===== src/rtl/pep_batch_scheduler.sv =====
// PBS slot (pid) allocator and batch launcher for the pep pipe.
// Pids are grouped into batches that launch on full, flush or timeout, and return to the pool once released downstream.
module pep_batch_scheduler #(
    parameter int TOTAL_PBS_NB   = 32,
    parameter int BATCH_PBS_NB   = 16,
    parameter int TIMEOUT_CYCLES = 64,
    parameter int PID_W          = $clog2(TOTAL_PBS_NB),
    parameter int BCNT_W         = $clog2(BATCH_PBS_NB + 1),
    parameter int FCNT_W         = $clog2(TOTAL_PBS_NB + 1)
) (
    input  logic                    clk,
    input  logic                    s_rst_n,
    input  logic                    cmd_vld,
    output logic                    cmd_rdy,
    output logic [PID_W-1:0]        cmd_pid,
    input  logic                    flush,
    input  logic                    free_vld,
    input  logic [PID_W-1:0]        free_pid,
    output logic                    batch_vld,
    input  logic                    batch_rdy,
    output logic [TOTAL_PBS_NB-1:0] batch_pid_mask,
    output logic [BCNT_W-1:0]       batch_pbs_nb,
    input  logic                    batch_done,
    output logic                    busy,
    output logic [FCNT_W-1:0]       free_cnt,
    output logic                    err_free,
    output logic [1:0]              state_dbg
);

    localparam int TMR_W = $clog2(TIMEOUT_CYCLES + 1);
    localparam logic [TMR_W-1:0]  TMR_MAX  = TMR_W'(TIMEOUT_CYCLES);
    localparam logic [BCNT_W-1:0] BCNT_MAX = BCNT_W'(BATCH_PBS_NB);
    localparam logic [TOTAL_PBS_NB-1:0] ONE_BIT = TOTAL_PBS_NB'(1);

    typedef enum logic [1:0] {
        IDLE   = 2'd0,
        LAUNCH = 2'd1,
        RUN    = 2'd2
    } state_t;

    state_t state, state_nxt;

    logic [TOTAL_PBS_NB-1:0] alloc_map, pend_map, run_map;
    logic [TOTAL_PBS_NB-1:0] acc_bit, free_bit;
    logic [BCNT_W-1:0]       pend_cnt, pend_cnt_nxt;
    logic [TMR_W-1:0]        timer;
    logic                    flush_pend;
    logic                    found;
    logic                    accept, free_ok, launch, launch_cond, run_clear;

    always_comb begin
        cmd_pid = '0;
        found   = 1'b0;
        for (int i = 0; i < TOTAL_PBS_NB; i++) begin
            if (!found && !alloc_map[i]) begin
                cmd_pid = PID_W'(i);
                found   = 1'b1;
            end
        end
    end

    assign cmd_rdy  = (free_cnt != '0) && (pend_cnt != BCNT_MAX);
    assign accept   = cmd_vld && cmd_rdy;
    assign acc_bit  = accept ? (ONE_BIT << cmd_pid) : '0;
    // Only a pid that is allocated and already back from the pipe may be released.
    assign free_ok  = free_vld && alloc_map[free_pid] && !pend_map[free_pid] && !run_map[free_pid];
    assign free_bit = free_ok ? (ONE_BIT << free_pid) : '0;

    assign launch_cond = (pend_cnt == BCNT_MAX) ||
                         ((pend_cnt != '0) && (flush_pend || (timer == TMR_MAX)));

    // batch handshake: batch_vld rises with the LAUNCH state and, together with
    // batch_pid_mask, stays stable until the cycle batch_rdy is seen high.
    always_ff @(posedge clk) begin
        if (!s_rst_n) state <= IDLE;
        else          state <= state_nxt;
    end

    always_comb begin
        state_nxt      = state;
        launch         = 1'b0;
        run_clear      = 1'b0;
        batch_vld      = 1'b0;
        batch_pid_mask = '0;
        case (state)
            IDLE: begin
                if (launch_cond) begin
                    launch    = 1'b1;
                    state_nxt = LAUNCH;
                end
            end
            LAUNCH: begin
                batch_vld      = 1'b1;
                batch_pid_mask = run_map;
                if (batch_rdy) state_nxt = RUN;
            end
            RUN: begin
                if (batch_done) begin
                    run_clear = 1'b1;
                    state_nxt = IDLE;
                end
            end
            default: state_nxt = IDLE;
        endcase
    end

    assign busy      = (state != IDLE);
    assign state_dbg = state;

    assign pend_cnt_nxt = launch ? BCNT_W'(accept) : pend_cnt + BCNT_W'(accept);

    always_ff @(posedge clk) begin
        if (!s_rst_n) begin
            alloc_map    <= '0;
            pend_map     <= '0;
            run_map      <= '0;
            pend_cnt     <= '0;
            timer        <= '0;
            flush_pend   <= 1'b0;
            batch_pbs_nb <= '0;
            free_cnt     <= FCNT_W'(TOTAL_PBS_NB);
            err_free     <= 1'b0;
        end else begin
            alloc_map <= (alloc_map | acc_bit) & ~free_bit;
            pend_map  <= launch ? acc_bit : (pend_map | acc_bit);
            pend_cnt  <= pend_cnt_nxt;
            if (launch) begin
                run_map      <= pend_map;
                batch_pbs_nb <= pend_cnt;
            end else if (run_clear) begin
                run_map      <= '0;
            end
            // Timer measures how long the current non-empty pending batch has waited.
            if (launch || pend_cnt_nxt == '0) timer <= '0;
            else if (timer != TMR_MAX)        timer <= timer + TMR_W'(1);
            if (launch)                                    flush_pend <= 1'b0;
            else if (flush && (pend_cnt != '0 || accept)) flush_pend <= 1'b1;
            free_cnt <= free_cnt - FCNT_W'(accept) + FCNT_W'(free_ok);
            if (free_vld && !free_ok) err_free <= 1'b1;
        end
    end

endmodule


===== config.mk =====
export PLATFORM = ihp-sg13g2
export DESIGN_NAME = pep_batch_scheduler
export DESIGN_NICKNAME = d
export VERILOG_FILES = /design/src/rtl/pep_batch_scheduler.sv
export SDC_FILE = /design/constraint.sdc
export NUM_CORES = 1
export LEC_CHECK = 0
export ABC_CLOCK_PERIOD_IN_PS = 2990
export BUFFER_PORTS_ARGS = -buffer_cell sg13g2_buf_2
export CAP_MARGIN = 20
export CORE_ASPECT_RATIO = 0.75
export CORE_UTILIZATION = 60
export DETAILED_ROUTE_END_ITERATION = 12
export MAX_ROUTING_LAYER = Metal4
export PLACE_DENSITY = 0.84
export SLEW_MARGIN = 15
export SYNTH_ARGS = -nofsm -noshare
export SYNTH_HDL_FRONTEND = slang
export SYNTH_SLANG_ARGS = --single-unit

===== constraint.sdc =====
create_clock -name clk -period 2.99 [get_ports clk]
set_input_delay 0.299 -clock clk [delete_from_list [all_inputs] [get_ports clk]]
set_output_delay 0.299 -clock clk [all_outputs]
set_load 0.005 [all_outputs]

==> results.txt, run 1 <==
status: finished with violations
violated checks: fanout limit
GRT Residual Overflow: 0
largest net degree at the start of global routing: 17
number of buffers added on ports: 65
crit path launch type: flop
overall power: 4.953 mW
Final Slew Violations: 0
Clock Latency Late Sink: 0.37 ns
DR WL Metal3: 12030 microns
global-route wire length before repair: 41810 microns
final hold violations: 0
CP Capture Type: output pin
Area Overhead vs Synth: 20.98%
unrepaired setup endpoints after global routing: false
top_reg_cell synth: dfrbpq_1
Final ANT Viol Nets: 0
Final setup viols: 0
final WL: 26190 microns
post-synthesis cell area: 12450 sq um
Antenna Cells: 0
worst-path cell chain: nand4_1, or4_1, or2_2, nor4_1, nor4_1, nand3_1, buf_2
Yosys Warn Count: 1
fin crit share: 0.7878
wire per inst: 25.73 microns
drt drc: 0
most frequent cell after synthesis: dfrbpq_1
fin cells: 1018
Tmin final: 2.356 ns
# resized after CTS: 0
power per cell area: 328.8 nW/um^2
initial drt markers: 467
largest stage delay on the critical path: 0.37 ns
CTS Buf Count: 49
starting density of the core: 0.6216
largest cells by area after synthesis: dfrbpq_1 48%, nor2_1 6.1%, nor2b_1 3.6%
# Taps: 0
Routability Congestion: 0.6139
worst path required time: 2.69 ns
cell taking the most area after synthesis: dfrbpq_1
vias in the first global route: 6383
CTS tree: done
register area share after synthesis: 0.4840
most common library cells after synthesis: 123 x dfrbpq_1, 104 x nor2_1, 60 x nand2_1, 50 x nor2b_1, 49 x a21oi_1
setup TNS: 0 ns
FF+latch count, synth: 123
clock transition at the registers of the reported paths: 0.02 ns
Die Ht: 159.8 microns
Vias per Instance: 6.107
initial antenna violation count: 0
relative slew slack: 0.7631
htree depth: 5
Max Freq: 424.5 MHz
# clock sinks: 123
crit path DAT: 2.06 ns
top-area cell type share of the netlist area: 0.4840
Metal4 WL: 1124 microns
placed cells: 964
dpl ws: 0.7036 ns
Tot GR Track Use: 0.1531
fraction of layout cells with a size suffix above 1: 0.1316
cts hold-fix bufs: 0
Pleak: 401.5 nW
Yosys cell types: 36
core area: 20030 sq um
Row Count: 32
max-fanout violation count: 1
DR vias: 6217
full die area: 32160 sq um
Worst Slack Setup Final: 0.6345 ns
Die X: 201.3 microns
measured slew at the worst slew-check pin: 0.5940 ns
Metal2 wire length: 13030 microns
CP max FO: 7
Post-CTS Setup Bufs: 0
Crit Path Class: flop to output pin
Crit-path slowest cell: nand4_1
HP Class: input pin to flop
Nets: 1027
Peak VDD IR: 0.004909 V
Syn Inst Count: 794
Max Cap Viol: 0
num ports: 66
dpl hpwl: 19730 microns
clock skew: 0.01046 ns
Finished Core Util: 0.7520
most used cell, CP: nor4_1
drt pass-1 iters: 4
average footprint of a synthesized cell: 15.68 sq um
Root Buffer: buf_8
Max Buffers Root-to-Sink: 3
==> cells in the final DEF, fill, tap and decap left out, types with 2 or more instances in the layout <==
master,instances
mux2_1,6
nor3_2,6
nand2_1,60
inv_1,27
nor2_2,2
a22oi_1,40
xnor2_1,7
buf_1,45
buf_8,33
a21oi_1,49
buf_16,16
or2_2,3
nand4_1,13
xor2_1,5
buf_2,65
a221oi_1,22
nor4_1,17
or2_1,6
tiehi,123
and4_1,2
o21ai_1,39
a21o_1,21
or4_1,4
nand2b_1,28
nand3_1,18
and2_1,45
nor2b_1,50
dfrbpq_1,123
nor3_1,26
and3_1,3
nand2_2,5
nor2_1,104
nor2b_2,2
==> registers in the layout, indices dropped and copies added (netlist names) <==
name / flops
run_map: 32
timer: 7
pend_map: 32
pend_cnt: 5
alloc_map: 32
state_dbg: 2
batch_pbs_nb: 5
flush_pend: 1
free_cnt: 6
err_free: 1
==> final cells by class <==
type                            instances  area [sq um]
Clock buffer                           49          1504
Clock inverter                          5         27.22
Fill cell                             917          4968
Inverter                               23         127.0
Multi-Input combinational cell        585          5570
Sequential cell                       123          6026
Tie cell                              123         892.7
Timing Repair Buffer                  110         916.3
==> critical path: cells and delay by family, from the launching register on <==
family	cells	cell delay, ns
buffers and inverters	1	0.10
DFF	1	0.26
and+or+nand+nor	6	1.35
==> kinds of logic (layout without fill, tap and decap cells) <==
family                    Yosys count  after routing  synth area share
and+or+nand+nor                   396            396            0.2785
AOI/OAI and AO/OA                 171            171            0.1461
DFF                               123            123            0.4840
buffers and inverters              85            187           0.06806
xor gates and xnor gates           12             12           0.01399
muxes                               6              6          0.008745
other                               1            123         0.0005830
==> routing by layer <==
| layer | up-vias | share of wire | track usage |
|---|---|---|---|
| Metal5 | - | 0 | - |
| Metal4 | 0 | 0.043 | 0.001762 |
| Metal3 | 200 | 0.46 | 0.1868 |
| Metal2 | 2858 | 0.50 | 0.2625 |
| Metal1 | 3159 | - | - |
==> power breakdown <==
| group | internal (mW) | total [mW] | switching [mW] |
|---|---|---|---|
| Sequential | 2.29 | 2.33 | 0.0316 |
| Clock | 1.59 | 2.22 | 0.634 |
| Combinational | 0.133 | 0.407 | 0.274 |
==> per-stage QoR <==
step,instance area [sq um],hold slack [ns]
final,15060,0.1528
after global routing,15060,0.1509
after CTS,15060,0.1430
after detailed placement,13530,0.2779
after global placement,13530,0.2768
after floorplan,13340,0.2625
==> path summary, 6_finish.rpt <==
kind                                               from                         to  slack, ns  cells past startpoint
worst max-delay path            alloc_map[3]$_SDFF_PN0_                 cmd_pid[3]       0.63                      7
worst min-delay path                          batch_rdy  state_dbg[0]$_SDFFE_PN0P_       0.15                      4
worst max register to register   pend_cnt[1]$_SDFF_PN0_   run_map[21]$_SDFFE_PN0P_       0.68                      9
worst min register to register    err_free$_SDFFE_PN0P_      err_free$_SDFFE_PN0P_       0.29                      2
Note: power is estimated with default switching activity, not from simulation.
==> run 2, diff against run 1 <==
--- a/config.mk
+++ b/config.mk
@@ -5,14 +5,15 @@
 export SDC_FILE = /design/constraint.sdc
 export NUM_CORES = 1
 export LEC_CHECK = 0
-export ABC_CLOCK_PERIOD_IN_PS = 2990
+export ABC_AREA = 1
+export ABC_CLOCK_PERIOD_IN_PS = 2300
 export BUFFER_PORTS_ARGS = -buffer_cell sg13g2_buf_2
 export CAP_MARGIN = 20
 export CORE_ASPECT_RATIO = 0.75
-export CORE_UTILIZATION = 60
+export CORE_UTILIZATION = 59
 export DETAILED_ROUTE_END_ITERATION = 12
 export MAX_ROUTING_LAYER = Metal4
-export PLACE_DENSITY = 0.84
+export PLACE_DENSITY = 0.83
 export SLEW_MARGIN = 15
 export SYNTH_ARGS = -nofsm -noshare
 export SYNTH_HDL_FRONTEND = slang
==> constraint.sdc (replaced) <==
create_clock -name clk -period 2.3 [get_ports clk]
set_input_delay 0.23 -clock clk [delete_from_list [all_inputs] [get_ports clk]]
set_output_delay 0.23 -clock clk [all_outputs]
set_load 0.005 [all_outputs]
==> run 2 against run 1 <==
- the flow finishes with violations (fanout limit, setup timing)
- count of clock-buffer cells in the layout stayed put
- sequential power up 33%
- global-route usage grew 2.5 points
- wire length up 14%
- sequential share of layout area shrank 2.7 points
- setup slack worse by 1.3 ns
- first-iteration DRC count rose by 37%
- cell area rose by 7.4%
- area after synthesis fell by 4.5%
- critical path type unchanged
- critical endpoint is now cmd_pid[0]
- largest power group unchanged
==> results.txt, run 2 <==
initial antenna violation count: 0 (unchanged)
number of buffers added on ports: 65 (unchanged)
HP Start: flush
Crit-path slowest cell: dfrbpq_2
Register-to-Register Path Depth: 22 (+13)
Vias per Instance: 6.008 (-1.6%)
FF+latch count, synth: 123 (unchanged)
Largest regs: alloc_map x32, pend_map x32, run_map x32
final WL: 29840 microns (+14%)
final hold violations: 0 (unchanged)
Clock Latency Late Sink: 0.38 ns (about the same)
power per cell area: 419.7 nW/um^2 (+28%)
num ports: 66 (unchanged)
drt pass-1 iters: 5 (+1)
Crit Reg-Reg Startpoint: alloc_map[0]$_SDFF_PN0_
dpl hpwl: 20660 microns (+4.7%)
most common library cells after synthesis: 123 x dfrbpq_1, 114 x nor2_1, 93 x inv_1, 64 x a21oi_1, 53 x o21ai_1
top_reg_cell synth: dfrbpq_1
crit path DAT: 2.72 ns (+0.66 ns)
Row Count: 32 (unchanged)
fraction of layout cells with a size suffix above 1: 0.1610 (+0.02941)
largest cells by area after synthesis: dfrbpq_1 51%, nor2_1 7.0%, a21oi_1 4.9%
CTS tree: done
Finished Core Util: 0.8174 (+0.06546)
crit path launch type: flop
Tot GR Track Use: 0.1776 (+0.02453)
setup TNS: -7.404 ns (-7.404 ns)
worst path required time: 2.07 ns (-0.62 ns)
Max Freq: 338.8 MHz
GRT Residual Overflow: 0 (unchanged)
most frequent cells in the layout: 159 x buf_1, 123 x tiehi, 119 x dfrbpq_1
Area Overhead vs Synth: 36.08%
switching power: 1.417 mW (+51%)
Antenna Cells: 0 (unchanged)
CP Capture Type: output pin
starting density of the core: 0.6007 (-0.02084)
Routability Congestion: 0.6649 (+8.3%)
initial drt markers: 642 (+37%)
Comb power frac: 0.115 (+0.033)
Tmin final: 2.952 ns
Yosys cell types: 32 (-11%)
worst-path cell chain: nand2_2, nor3_2, nand4_1, nor3_2, nand4_1, nor3_2, nand4_1, nor3_2, nand4_1, nor3_2, nand4_1, buf_2, buf_2, nor4_2, nor2_1, nand3_1, buf_2
Max Buffers Root-to-Sink: 3 (unchanged)
max-fanout violation count: 1 (unchanged)
Pleak: 346.8 nW (-14%)
top-area cell type share of the netlist area: 0.5067 (+0.02268)
Crit Path Class: flop to output pin
register area share after synthesis: 0.5067 (+0.02268)
Worst Slack Setup Final: -0.6519 ns (-1.286 ns)
internal reg-to-reg setup slack: -0.48 ns (-1.16 ns)
Root Buffer: buf_8
drt drc: 0 (unchanged)
wire per inst: 25.16 microns (-2.2%)
full die area: 31430 sq um (-2.3%)
Yosys Warn Count: 1 (unchanged)
Min-Delay Endpoint: flush_pend$_SDFFE_PP0P_
average footprint of a synthesized cell: 14.89 sq um (-5.1%)
Die Ht: 158.0 microns (-1.1%)
Internal: 5.375 mW (+34%)
Net Sw Frac: 0.2086 (+0.01893)
hold depth: 3 (-1)
# clock sinks: 123 (unchanged)
Final setup viols: 25 (+25)
placed cells: 1070 (+11%)
Final Slew Violations: 0 (unchanged)
htree depth: 5 (unchanged)
CP max FO: 4 (-3)
Peak VDD IR: 0.01095 V (+120%)
Die X: 198.9 microns (-1.2%)
unrepaired setup endpoints after global routing: true
RR Endpoint: alloc_map[0]$_SDFF_PN0_
Nets: 1195 (+16%)
core area: 19800 sq um (-1.2%)
HP Class: input pin to flop
clock skew: 0.01546 ns (+0.005008 ns)
relative slew slack: 0.8781 (+0.1150)
Max Cap Viol: 0 (unchanged)
dpl ws: -0.09177 ns (-0.7954 ns)
status: finished with violations
Syn Inst Count: 799 (+0.63%)
# Taps: 0 (unchanged)
cell taking the most area after synthesis: dfrbpq_1
most common cell after layout, fill and taps aside: buf_1
most frequent cell after synthesis: dfrbpq_1
fin cells: 1186 (+17%)
largest net degree at the start of global routing: 17 (unchanged)
DR vias: 7126 (+15%)
largest stage delay on the critical path: 0.19 ns (-0.18 ns)
Seq pwr share: 0.457 (-0.012)
post-synthesis cell area: 11890 sq um (-4.5%)
fill cell count: 752 (-18%)
Clock Power Share: 0.428 (-0.020)
Final ANT Viol Nets: 0 (unchanged)
violated checks: fanout limit, setup timing
vias in the first global route: 6967 (+9.1%)
measured slew at the worst slew-check pin: 0.3056 ns (-0.2884 ns)
clock transition at the registers of the reported paths: 0.02 ns (about the same)
cts hold-fix bufs: 0 (unchanged)
global-route wire length before repair: 46140 microns (+10%)
CTS Buf Count: 49 (unchanged)
fin crit share: 1.283
-- run 2: changes by cell type after synthesis, moves of 15 or more --
cell	before	now
and2_1	45	10
a21o_1	21	4
nor2b_1	50	31
inv_1	22	93
a21oi_1	49	64
nand2b_1	28	10
-- run 2: timing repair --
| action | in CTS | in global routing |
|---|---|---|
| resized for setup | 10 | 31 |
| setup buffers | 61 | 24 |
| endpoints found under the setup margin | 18 | 34 |
| pin swaps | 9 | 16 |
-- run 2: layout make-up --
cell class,instances,area [sq um],area share
inverter,96,551.6,0.03408
multi-input combinational,539,5117,0.3161
sequential,123,6033,0.3728
clock buffer,49,1504,0.09294
tie,123,892.7,0.05516
clock inverter,5,27.22,0.001682
timing repair buffer,251,2059,0.1272
-- run 2: logic make-up after synthesis --
kind of cell	count (synthesis)	share of synthesized area
simple gates	351	0.2595
compound gates	178	0.1498
buf+inv	136	0.07110
flops	123	0.5067
xor+xnor	10	0.01221
other cells	1	0.0006103
-- run 2: worst max-delay path, delay by kind of cell, from the launching register on --
family / cells / cell delay [ns]
flip-flops: 1 / 0.19
AND/OR/NAND/NOR: 14 / 1.83
buffers and inverters: 3 / 0.33
-- run 2: how the worst max path moves through the flow --
stage | endpoint | startpoint | cells after the start
global route | cmd_pid[3] | alloc_map[0]$_SDFF_PN0_ | 18
detailed placement | pend_map[0]$_SDFF_PN0_ | alloc_map[3]$_SDFF_PN0_ | 19
global placement | pend_map[0]$_SDFF_PN0_ | alloc_map[3]$_SDFF_PN0_ | 19
CTS | cmd_pid[4] | alloc_map[1]$_SDFF_PN0_ | 17
finish | cmd_pid[0] | alloc_map[0]$_SDFF_PN0_ | 17
floorplan | cmd_pid[3] | alloc_map[3]$_SDFF_PN0_ | 17
-- run 2: per-layer routing --
layer	wire length [microns]	vias to the layer above	track usage	share of wire
Metal3	13440	423	0.2025	0.45
Metal5	0	-	-	0
Metal4	2470	0	0.003337	0.083
Metal1	-	3487	-	-
Metal2	13930	3216	0.3191	0.47
-- run 2: per-stage QoR --
| stage | total power [mW] | hold slack [ns] | cell area (sq um) |
|---|---|---|---|
| 4_1_cts | 6.745 | 0.02544 | 16040 |
| 2_1_floorplan | 3.545 | 0.2516 | 12780 |
| 3_3_place_gp | 3.835 | 0.2708 | 14050 |
| 6_report | 6.792 | 0.04535 | 16180 |
| 5_1_grt | 6.992 | 0.03163 | 16180 |
| 3_5_place_dp | 3.850 | 0.2784 | 14050 |
-- run 2: power by group through the flow --
stage	registers (mW)	logic, mW	clock network (mW)
floorplan	3.11	0.433	0
global placement	3.12	0.715	0
detailed placement	3.12	0.728	0
CTS	3.10	0.742	2.90
global route	3.11	0.864	3.02
finish	3.10	0.781	2.91
==> run 3, diff against run 2 <==
--- a/config.mk
+++ b/config.mk
@@ -18,3 +18,4 @@
 export SYNTH_ARGS = -nofsm -noshare
 export SYNTH_HDL_FRONTEND = slang
 export SYNTH_SLANG_ARGS = --single-unit
+export TNS_END_PERCENT = 30
==> run 3 against run 2 <==
- the run still ends with fanout limit, setup timing unresolved
- sequential share of layout area is 0.54 points higher
- die area stayed put
- wire length is 0.58% lower
- core utilization is 1.2 points lower
- sequential power hardly changed
- flip-flop and latch count stayed put
- highest routed layer unchanged
==> results.txt, run 3 (synthesized netlist as in run 2, its figures left out) <==
Crit-path slowest cell: dfrbpq_2
Die X: 198.9 microns (unchanged)
num ports: 66 (unchanged)
RR Endpoint: alloc_map[0]$_SDFF_PN0_
worst-path cell chain: nand2_2, nor3_2, nand4_1, nor3_2, nand4_1, nor3_2, nand4_1, nor3_2, nand4_1, nor3_2, nand4_1, buf_2, nor3_2, nand3_1, buf_1, nand2_1, nor3_2, inv_1, buf_2
largest net degree at the start of global routing: 17 (unchanged)
Clock Latency Late Sink: 0.37 ns (about the same)
htree depth: 5 (unchanged)
global-route wire length before repair: 45880 microns (-0.58%)
setup TNS: -7.603 ns (-0.1985 ns)
unrepaired setup endpoints after global routing: true
most used cell, CP: nor3_2
Root Buffer: buf_8
crit path launch type: flop
core area: 19800 sq um (unchanged)
Pleak: 353.5 nW (+1.9%)
Min-Delay Endpoint: flush_pend$_SDFFE_PP0P_
Register-to-Register Path Depth: 20 (-9.1%)
HP Class: input pin to flop
# Taps: 0 (unchanged)
initial drt markers: 568 (-12%)
CP max FO: 4 (unchanged)
Metal2 wire length: 14120 microns (+1.3%)
Area Overhead vs Synth: 34.07%
most common cell after layout, fill and taps aside: buf_1
final WL: 29670 microns (-0.58%)
status: finished with violations
dpl hpwl: 20660 microns (unchanged)
drt pass-1 iters: 5 (unchanged)
Finished Core Util: 0.8054 (-0.01210)
Tot GR Track Use: 0.1767 (-0.0008754)
CTS tree: done
hold depth: 3 (unchanged)
DR WL Metal3: 13300 microns (-1.0%)
Crit Reg-Reg Startpoint: alloc_map[0]$_SDFF_PN0_
HP Start: flush
Final ANT Viol Nets: 0 (unchanged)
worst path required time: 2.07 ns (about the same)
clock transition at the registers of the reported paths: 0.02 ns (about the same)
cts hold-fix bufs: 0 (unchanged)
vias in the first global route: 6898 (-0.99%)
Max Cap Viol: 0 (unchanged)
DR vias: 6934 (-2.7%)
Metal4 WL: 2247 microns (-9.0%)
initial antenna violation count: 0 (unchanged)
measured slew at the worst slew-check pin: 0.2694 ns (-0.03619 ns)
Worst Slack Setup Final: -0.7457 ns (-0.09376 ns)
fin crit share: 1.324 (+0.04077)
Final setup viols: 23 (-8.0%)
starting density of the core: 0.6007 (unchanged)
largest stage delay on the critical path: 0.19 ns (about the same)
Max Buffers Root-to-Sink: 3 (unchanged)
internal reg-to-reg setup slack: -0.46 ns (+0.02 ns)
drt drc: 0 (unchanged)
dpl ws: -0.09177 ns (unchanged)
Crit Path Class: flop to output pin
Antenna Cells: 0 (unchanged)
clock skew: 0.004689 ns (-0.01077 ns)
Peak VDD IR: 0.01185 V (+8.2%)
full die area: 31430 sq um (unchanged)
most frequent cells in the layout: 134 x buf_1, 123 x tiehi, 121 x dfrbpq_1
violated checks: fanout limit, setup timing
power per cell area: 424.3 nW/um^2 (+1.1%)
relative slew slack: 0.8926 (+0.01443)
GRT Residual Overflow: 0 (unchanged)
CP Capture Type: output pin
final hold violations: 0 (unchanged)
wire per inst: 25.57 microns (+1.7%)
Largest regs: alloc_map x32, pend_map x32, run_map x32
fraction of layout cells with a size suffix above 1: 0.1552 (-0.005873)
Final Slew Violations: 0 (unchanged)
Row Count: 32 (unchanged)
CTS Buf Count: 49 (unchanged)
# clock sinks: 123 (unchanged)
Routability Congestion: 0.6649 (unchanged)
fill cell count: 792 (+5.3%)
Max Freq: 328.3 MHz (-3.1%)
number of buffers added on ports: 65 (unchanged)
Tmin final: 3.046 ns (+0.09376 ns)
max-fanout violation count: 1 (unchanged)
Vias per Instance: 5.978 (-0.51%)
Die Ht: 158.0 microns (unchanged)
crit path DAT: 2.82 ns (+0.10 ns)
Nets: 1169 (-2.2%)
run 3: cell count changes in the layout (fill, tap and decap cells not counted), sizes merged:
cell  previous run  this run
buf            300       274
run 3: final cells by class:
| cell class | instances | area, sq um | share of cell area |
|---|---|---|---|
| Inverter | 96 | 557.0 | 0.03493 |
| Clock buffer | 49 | 1504 | 0.09433 |
| Timing Repair Buffer | 225 | 1863 | 0.1169 |
| Multi-Input combinational cell | 539 | 5071 | 0.3180 |
| Tie cell | 123 | 892.7 | 0.05599 |
| Sequential cell | 123 | 6029 | 0.3781 |
| Clock inverter | 5 | 27.22 | 0.001707 |
run 3: metrics by stage:
step	power, mW	hold slack (ns)	instance area, sq um	instances
after floorplan	3.545	0.2516	12780	921
after global placement	3.835	0.2708	14050	1070
after detailed placement	3.850	0.2784	14050	1070
after CTS	6.743	0.02544	15890	1166
after global routing	6.967	0.04403	15940	1160
final	6.765	0.05438	15940	1160
run 3: per-layer routing:
layer   part of all wire  track usage
Metal5                 0            -
Metal4             0.076     0.006820
Metal3              0.45       0.2028
Metal2              0.48       0.3122
run 3: how the worst max path moves through the flow:
stage                       startpoint                endpoint  slack [ns]  cells after the start
3_3_place_gp   alloc_map[3]$_SDFF_PN0_  pend_map[0]$_SDFF_PN0_       -0.02                     19
3_5_place_dp   alloc_map[3]$_SDFF_PN0_  pend_map[0]$_SDFF_PN0_       -0.09                     19
2_1_floorplan  alloc_map[3]$_SDFF_PN0_              cmd_pid[3]        0.13                     17
4_1_cts        alloc_map[1]$_SDFF_PN0_              cmd_pid[3]       -0.47                     18
6_report       alloc_map[0]$_SDFF_PN0_              cmd_pid[3]       -0.75                     19
5_1_grt        alloc_map[0]$_SDFF_PN0_              cmd_pid[3]       -0.90                     19
run 3: critical path: cells and delay by family, from the launching register on:
family / cells / cell delay (ns)
simple gates: 15 / 1.91
buf+inv: 4 / 0.33
flops: 1 / 0.19
run 3: power by group:
part | internal [mW] | switching, mW | total, mW
clock | 2.06 | 0.843 | 2.91
combinational | 0.256 | 0.502 | 0.758
sequential | 3.04 | 0.0580 | 3.10
total | 5.36 | 1.40 | 6.77
run 3: timing repair:
action	in CTS	in global routing
pin swaps	3	13
endpoints found under the setup margin	18	34
setup buffers	42	13
gates resized for setup	5	27
